<file path="src/rtl/port_uart_tx.sv">
// Byte-wide UART transmitter for the core's output port: a small FIFO absorbs store bursts
// and an 8N1 serializer drains it onto Tx, with FIFO status exported for polling.
module port_uart_tx #(
   parameter int unsigned CLKS_PER_BIT = 16,
   parameter int unsigned FIFO_DEPTH   = 4,
   parameter int unsigned DATA_WIDTH   = 32,
   localparam int unsigned CW          = $clog2(FIFO_DEPTH) + 1
) (
   input  logic                  clk,
   input  logic                  reset,
   input  logic                  WrEn,
   input  logic [DATA_WIDTH-1:0] WrData,
   input  logic                  ClearOvf,
   output logic                  Tx,
   output logic                  Busy,
   output logic                  Full,
   output logic                  Empty,
   output logic [CW-1:0]         Count,
   output logic                  Overflow
);

   localparam int unsigned PW = (FIFO_DEPTH > 1) ? $clog2(FIFO_DEPTH) : 1;
   localparam int unsigned BW = (CLKS_PER_BIT > 1) ? $clog2(CLKS_PER_BIT) : 1;

   typedef enum logic [1:0] {StIdle, StStart, StData, StStop} state_e;

   state_e          state_q;
   logic [BW-1:0]   baud_q;
   logic [2:0]      bit_q;
   logic [7:0]      shift_q;
   logic            tx_q;
   logic            ovf_q;
   logic [CW-1:0]   count_q;
   logic [PW-1:0]   wr_ptr_q;
   logic [PW-1:0]   rd_ptr_q;
   logic [7:0]      mem [FIFO_DEPTH];

   logic            full;
   logic            empty;
   logic            baud_tc;
   logic            push;
   logic            pop;
   logic [7:0]      head;
   logic            unused_upper;

   assign unused_upper = ^WrData[DATA_WIDTH-1:8];

   assign full    = (count_q == CW'(FIFO_DEPTH));
   assign empty   = (count_q == '0);
   assign baud_tc = (baud_q == BW'(CLKS_PER_BIT - 1));
   assign push    = WrEn & ~full;
   // Pop from IDLE, or on the last STOP cycle for back-to-back frames.
   assign pop     = ~empty & ((state_q == StIdle) | ((state_q == StStop) & baud_tc));
   assign head    = mem[rd_ptr_q];

   always_ff @(posedge clk) begin
      if (push) begin
         mem[wr_ptr_q] <= WrData[7:0];
      end
   end

   always_ff @(posedge clk) begin
      if (reset) begin
         wr_ptr_q <= '0;
         rd_ptr_q <= '0;
         count_q  <= '0;
         ovf_q    <= 1'b0;
      end else begin
         if (push) wr_ptr_q <= wr_ptr_q + PW'(1);
         if (pop)  rd_ptr_q <= rd_ptr_q + PW'(1);
         unique case ({push, pop})
            2'b10:   count_q <= count_q + CW'(1);
            2'b01:   count_q <= count_q - CW'(1);
            default: count_q <= count_q;
         endcase
         // A dropped write wins over a clear on the same edge.
         if (WrEn && full) begin
            ovf_q <= 1'b1;
         end else if (ClearOvf) begin
            ovf_q <= 1'b0;
         end
      end
   end

   always_ff @(posedge clk) begin
      if (reset) begin
         state_q <= StIdle;
         baud_q  <= '0;
         bit_q   <= '0;
         shift_q <= '0;
         tx_q    <= 1'b1;
      end else begin
         unique case (state_q)
            StIdle: begin
               tx_q <= 1'b1;
               if (pop) begin
                  shift_q <= head;
                  baud_q  <= '0;
                  tx_q    <= 1'b0;
                  state_q <= StStart;
               end
            end
            StStart: begin
               if (baud_tc) begin
                  baud_q  <= '0;
                  bit_q   <= '0;
                  tx_q    <= shift_q[0];
                  state_q <= StData;
               end else begin
                  baud_q <= baud_q + BW'(1);
               end
            end
            StData: begin
               if (baud_tc) begin
                  baud_q <= '0;
                  if (bit_q == 3'd7) begin
                     tx_q    <= 1'b1;
                     state_q <= StStop;
                  end else begin
                     shift_q <= shift_q >> 1;
                     bit_q   <= bit_q + 3'd1;
                     tx_q    <= shift_q[1];
                  end
               end else begin
                  baud_q <= baud_q + BW'(1);
               end
            end
            StStop: begin
               if (baud_tc) begin
                  baud_q <= '0;
                  if (pop) begin
                     shift_q <= head;
                     tx_q    <= 1'b0;
                     state_q <= StStart;
                  end else begin
                     tx_q    <= 1'b1;
                     state_q <= StIdle;
                  end
               end else begin
                  baud_q <= baud_q + BW'(1);
               end
            end
            default: begin
               tx_q    <= 1'b1;
               state_q <= StIdle;
            end
         endcase
      end
   end

   assign Tx       = tx_q;
   assign Busy     = (state_q != StIdle);
   assign Full     = full;
   assign Empty    = empty;
   assign Count    = count_q;
   assign Overflow = ovf_q;

endmodule
</file>
<file path="config.mk">
export PLATFORM = asap7
export DESIGN_NAME = port_uart_tx
export DESIGN_NICKNAME = d
export VERILOG_FILES = /design/src/rtl/port_uart_tx.sv
export SDC_FILE = /design/constraint.sdc
export NUM_CORES = 1
export LEC_CHECK = 0
export BUFFER_PORTS_ARGS = -buffer_cell BUFx2_ASAP7_75t_R
export CORE_ASPECT_RATIO = 1.5
export CORE_UTILIZATION = 41
export CORNER = WC
export CTS_CLUSTER_SIZE = 30
export DETAILED_ROUTE_END_ITERATION = 7
export PLACE_DENSITY = 0.71
export SETUP_SLACK_MARGIN = 40.0
export SKIP_LAST_GASP = 1
export SLEW_MARGIN = 20
export SYNTH_ARGS = -nofsm -noshare
export SYNTH_HDL_FRONTEND = slang
export SYNTH_SLANG_ARGS = --single-unit
</file>
<file path="constraint.sdc">
# times in ps, capacitances in fF
create_clock -name clk -period 409 [get_ports clk]
set_input_delay 81.8 -clock clk [delete_from_list [all_inputs] [get_ports clk]]
set_output_delay 81.8 -clock clk [all_outputs]
set_load 1 [all_outputs]
</file>
==> results of run 1 <==
Yosys cell counts (all sizes together):
cell type	n
OR3	19
DFFHQN	60
AO211	1
OA21	2
XOR2	2
NOR2	39
AO32	2
AND2	9
AO21	48
AND4	18
XNOR2	5
AOI21	6
OR4	2
INV	34
NAND2	32
OA211	18
AND3	9
OAI21	4
AO22	1
AOI211	2
OR2	2
BUF	20
routing by layer:
layer  track usage (%)  part of all wire [%]  wire length [um]
M7                   0                     0                 0
M6                   0                     0                 0
M5               2.073                   2.4                19
M4               2.371                   5.4                43
M3               14.38                    56               445
M2               11.62                    36               289
stage by stage:
stage               power (W)  utilization, %
floorplan           0.0004275               -
global placement    0.0004567           46.20
detailed placement  0.0004589           46.20
CTS                 0.0005710           49.06
global route        0.0006056           50.45
finish              0.0005855           50.45
registers in the layout (all words and copies together), names as in the netlist, named ones only:
signal    flops
shift_q       8
bit_q         3
mem          32
Count         3
wr_ptr_q      2
rd_ptr_q      2
Overflow      1
Tx            1
state_q       2
baud_q        4
critical path, cell delays in order (launching register included):
cell,delay (ps)
DFFHQNx1,88
BUFx3,42
NAND2x2,24
NOR2x1,20
BUFx3,31
kinds of logic (layout without fill, tap and decap cells):
| group | count (synthesis) | in the layout | synth area share [%] |
|---|---|---|---|
| compound gates | 84 | 84 | 20.43 |
| xor+xnor | 7 | 7 | 2.658 |
| buf+inv | 54 | 109 | 7.698 |
| flops | 60 | 60 | 41.42 |
| simple gates | 130 | 130 | 27.79 |
power by group:
| part | switching, W | internal [W] |
|---|---|---|
| Sequential | 0.0000285 | 0.000216 |
| Combinational | 0.000108 | 0.000140 |
| Clock | 0.0000463 | 0.0000457 |
layout make-up:
| cell class | instances | area, um^2 | area share [%] |
|---|---|---|---|
| multi-input cells | 221 | 21.83 | 43.38 |
| flip-flops and latches | 60 | 17.50 | 34.77 |
| repair buffers | 60 | 5.293 | 10.52 |
| well taps | 90 | 2.624 | 5.216 |
| inverters | 34 | 1.589 | 3.159 |
| clock buffers | 14 | 1.414 | 2.811 |
| clock inverters | 1 | 0.07290 | 0.1449 |
how the worst min path moves through the flow:
| stage | start | endpoint | slack, ps | cells past startpoint |
|---|---|---|---|---|
| 2_1_floorplan | bit_q[2]$_SDFFE_PP0P_ | bit_q[2]$_SDFFE_PP0P_ | 75 | 1 |
| 3_3_place_gp | bit_q[2]$_SDFFE_PP0P_ | bit_q[2]$_SDFFE_PP0P_ | 78 | 1 |
| 3_5_place_dp | bit_q[2]$_SDFFE_PP0P_ | bit_q[2]$_SDFFE_PP0P_ | 78 | 1 |
| 4_1_cts | WrData[1] | mem[1][1]$_DFFE_PP_ | 27 | 2 |
| 5_1_grt | WrData[6] | mem[1][6]$_DFFE_PP_ | 24 | 2 |
| 6_report | WrData[1] | mem[0][1]$_DFFE_PP_ | 29 | 2 |
what timing repair did:
| item | CTS | global route |
|---|---|---|
| pin swaps | 6 | 4 |
| hold endpoints to repair | 0 | 0 |
| gates cloned | 0 | 3 |
| setup buffers | 13 | 5 |
| resized for setup | 15 | 29 |
| setup endpoints to repair | 37 | 45 |
==> flow_metrics.py, run 1 <==
metrics = {
    "global_route": {
        "grt-ovfl-total": 0,
        "grt_pass1_wl_um": 1210,
        "grt_pass1_vias": 2851,
        "grt_max_degree": 29,
        "grt_use_total_pct": 6.320,
    },
    "job": {
        "drv_cap": 0,
    },
    "floorplanning": {
        "top_level_ports": 44,
        "row_count": 45,
        "initial_core_util_pct": 42.35,
        "die_h_um": 14.43,
        "die-width_um": 10.29,
        "die_area_um2": 148.5,
        "coreArea_um2": 99.73,
    },
    "setup_path": {
        "critPathMaxFanout": 3,
        "worstReg2RegStart": "state_q[0]$_SDFFE_PP0P_",
        "reg2reg_slack_ps": 38,
        "startpoint": "Count[0]$_SDFFE_PP0P_",
        "r2r_cells": 7,
        "critical_path_class": "reg -> out",
        "crit_required_ps": 327,
        "critPathCapture": "Full",
        "cp-end-kind": "output pin",
        "cp.arrival_ps": 295,
        "startpoint_type": "flip-flop",
        "r2r-end": "Count[1]$_SDFFE_PP0P_",
    },
    "clocking": {
        "cts_hold_buf": 0,
        "cts-root-buf": "BUFx4",
        "cts_made_buffers": 9,
        "htreeDepth": 3,
        "clkSinkCount": 60,
        "clockBufferDepth": 2,
        "clock_latency_ps": 89,
        "cts_tree": "built",
        "clk_pin_slew_worst_paths_ps": 30,
    },
    "sta": {
        "slew_violations": 0,
        "timing.final.crit_period_ps": 376.7,
        "tns_ps": 0,
        "fin_ws_ps": 32.30,
        "tightest_slew_ps": 201.4,
        "fin_hold_ws_ps": 29.00,
        "finalHoldViolCount": 0,
        "relSlewSlack_pct": 37.05,
        "skew_ps": 6.342,
        "timing.fmax_mhz": 2655,
        "finalSetupViolCount": 0,
        "post-route-period-util_pct": 92.10,
        "grt_setup_unrepaired": "true",
    },
    "place": {
        "hpwl_um": 499.6,
        "place.gp.congestion": 0.5589,
        "place_ws_ps": 9.806,
        "placedInstanceArea_um2": 46.07,
        "io_buffers": 19,
        "dp.cells": 444,
    },
    "synthesis": {
        "ys_seq_area_share_pct": 41.42,
        "synthCells": 335,
        "yosys_register_bits": 60,
        "synth_top_area_cell": "DFFHQNx1",
        "netlist_area_um2": 42.24,
        "yosysWarnings": 1,
        "synth_nets": 371,
        "synth_area_leaders": "DFFHQNx1, AO21x1, NOR2x1",
        "synth_top_area_share_pct": 41.42,
        "yosysUniqueCellTypes": 27,
        "synth.avg_cell_area_um2": 0.1261,
    },
    "route": {
        "drtPass1Iterations": 4,
        "drc": 0,
        "num_vias": 2986,
        "routed_wl_um": 798,
        "avgViaCountPerCell": 6.221,
        "wl_per_cell_um": 1.663,
        "drtAntennaViolNets": 0,
        "drt_iter0_drc": 35,
    },
    "final_layout": {
        "final_common_cell": "DFFHQNx1",
        "fin_area_um2": 50.32,
        "fin_cells": 480,
        "antennaDiodeCount": 0,
        "nets": 422,
        "n_fill_cell": 521,
        "most-common-layout-cells": "DFFHQNx1, AO21x1, NOR2x1, BUFx2",
        "area_delta_synth_final_pct": 19.12,
        "drive_above_1_share_pct": 32.31,
    },
    "hold_path": {
        "hp-class": "in -> reg",
    },
    "power_and_ir_drop": {
        "p_per_area_nw_per_um2": 11640,
        "p_leak_nw": 610.5,
        "vdd_drop_max_mv": 2.916,
    },
    "outcome": {
        "outcome": "finished clean",
    },
}
No activity file was read; power rests on OpenSTA's default activity.
==> run 2, diff against run 1 <==
CORE_UTILIZATION = 35   (was 41)
PLACE_DENSITY = 0.64   (was 0.71)
clock period = 310 ps   (was 409 ps; I/O delays follow)
==> run 2 against run 1 <==
Compared with the run above:
- the flow now finishes with violations (setup timing)
- hold slack got worse by 21 ps
- via count rose by 4.2%
- final cell count rose by 7.5%
- register-to-register slack got worse by 92 ps
- setup slack got worse by 93 ps
- first-iteration DRC count rose by 150%
- non-clock buffer count rose by 29
- clock power rose by 37%
- cell area rose by 12%
- critical path depth rose by 1
- sequential power rose by 36%
- wire length rose by 3.1%
==> flow_metrics.py, run 2 (synthesis results as in run 1) <==
metrics = {
    "global_route": {
        "grt-ovfl-total": 0,
        "grt_use_total_pct": 6.248,
        "grt_pass1_vias": 3076,
        "grt_pass1_wl_um": 1367,
        "grt_max_degree": 27,
    },
    "clocking": {
        "clockBufferDepth": 2,
        "cts_hold_buf": 0,
        "cts_made_buffers": 9,
        "clock_latency_ps": 89,
        "cts-root-buf": "BUFx4",
        "clk_pin_slew_worst_paths_ps": 31,
        "clkSinkCount": 60,
        "cts_tree": "built",
        "htreeDepth": 3,
    },
    "route": {
        "avgViaCountPerCell": 6.029,
        "num_vias": 3111,
        "wl_per_cell_um": 1.595,
        "m3_wirelength_um": 467,
        "drtAntennaViolNets": 0,
        "drc": 0,
        "routed_wl_um": 823,
        "drt_iter0_drc": 86,
        "drtPass1Iterations": 2,
        "route.m4.wl_um": 33,
        "m2_length_um": 297,
    },
    "final_layout": {
        "largest_register_ffs": 32,
        "nets": 451,
        "n_fill_cell": 602,
        "final_common_cell": "DFFHQNx1",
        "layout.area.seq_um2": 17.50,
        "antennaDiodeCount": 0,
        "postLayoutCoreUtil_pct": 47.73,
        "multi_input_area_um2": 23.68,
        "top_regs": "mem: 32 flops, shift_q: 8 flops, baud_q: 4 flops",
        "drive_above_1_share_pct": 43.78,
        "regMostFlops": "mem",
        "area_delta_synth_final_pct": 33.21,
        "most-common-layout-cells": "DFFHQNx1, AO21x1, BUFx2",
    },
    "place": {
        "io_buffers": 19,
        "place.gp.congestion": 0.5319,
        "hpwl_um": 547.1,
    },
    "floorplanning": {
        "coreArea_um2": 117.9,
        "top_level_ports": 44,
        "row_count": 49,
        "die-width_um": 10.97,
        "initial_core_util_pct": 35.83,
        "die_area_um2": 169.5,
        "die_h_um": 15.45,
    },
    "power_and_ir_drop": {
        "vdd_drop_max_mv": 3.603,
        "p_leak_nw": 746.7,
        "p_per_area_nw_per_um2": 15080,
    },
    "setup_path": {
        "critPathMaxFanout": 2,
        "critical_path_class": "reg -> out",
        "cp-end-kind": "output pin",
        "cp.arrival_ps": 308,
        "startpoint_type": "flip-flop",
        "crit_required_ps": 248,
    },
    "outcome": {
        "outcome": "finished, violations left",
        "violations": "setup timing",
    },
    "sta": {
        "relSlewSlack_pct": 73.65,
        "fin_hold_ws_ps": 7.518,
        "finalHoldViolCount": 0,
        "fin_ws_ps": -60.35,
        "finalSetupViolCount": 65,
        "post-route-period-util_pct": 119.5,
        "timing.final.crit_period_ps": 370.4,
        "grt_setup_unrepaired": "true",
        "tightest_slew_ps": 84.31,
        "skew_ps": 6.463,
        "slew_violations": 0,
        "timing.fmax_mhz": 2700,
    },
    "hold_path": {
        "hp-class": "in -> reg",
    },
    "job": {
        "drv_cap": 0,
    },
}
## run 2: cell count changes in the layout (fill, tap and decap cells not counted), sizes merged
| cell | change |
|---|---|
| BUF | +28 |
## run 2: area by class of cell
type	instances	area share, %
multi-input cells	221	42.08
repair buffers	89	16.20
inverters	34	2.876
clock inverters	1	0.1296
clock buffers	13	2.540
well taps	98	5.079
flip-flops and latches	60	31.10
## run 2: critical path, cell delays in order (launching register included)
cell and delay [ps]:
DFFHQNx1 89, BUFx3 41, NAND2x2 19, BUFx6f 29, NOR2x2 13, BUFx3 28
## run 2: metrics by stage
step                      instance area, um^2  instances  setup WS [ps]  total power [W]  setup TNS (ps)
after CTS                               54.97        512         -61.45        0.0008261           -2463
after global placement                  49.28        480         -59.70        0.0006420           -2196
after global routing                    56.26        516         -75.69        0.0008795           -3316
after detailed placement                49.28        480         -61.45        0.0006445           -2301
final                                   56.26        516         -60.35        0.0008487           -2580
after floorplan                         43.59        335         -117.1        0.0005782           -2371
## run 2: final timing paths
check	startpoint	to	slack, ps	cells after the start
worst max-delay path	Count[1]$_SDFFE_PP0P_	Full	-60	5
worst min-delay path	WrData[7]	mem[1][7]$_DFFE_PP_	8	2
worst min register to register	mem[3][3]$_DFFE_PP_	mem[3][3]$_DFFE_PP_	97	2
worst max register to register	baud_q[1]$_SDFFE_PP0P_	Count[1]$_SDFFE_PP0P_	-54	6
## run 2: repair_timing
item | in CTS | in global routing
endpoints found under the setup margin | 68 | 68
cloned | 3 | 0
resized for setup | 73 | 23
setup buffers | 15 | 4
pin swaps | 29 | 20
endpoints found under the hold margin | 0 | 0
## run 2: report_power, final
group,internal (W),switching (W)
logic,0.000232,0.000158
registers,0.000285,0.0000467
clock network,0.0000638,0.0000624
## run 2: metal layers
metal	share of wire, %	up-vias	GRT usage, %
M1	-	1290	-
M2	36	1706	11.72
M3	57	93	14.05
M4	4.0	22	1.815
M5	3.0	0	2.450
M6	0	0	0
M7	0	-	0
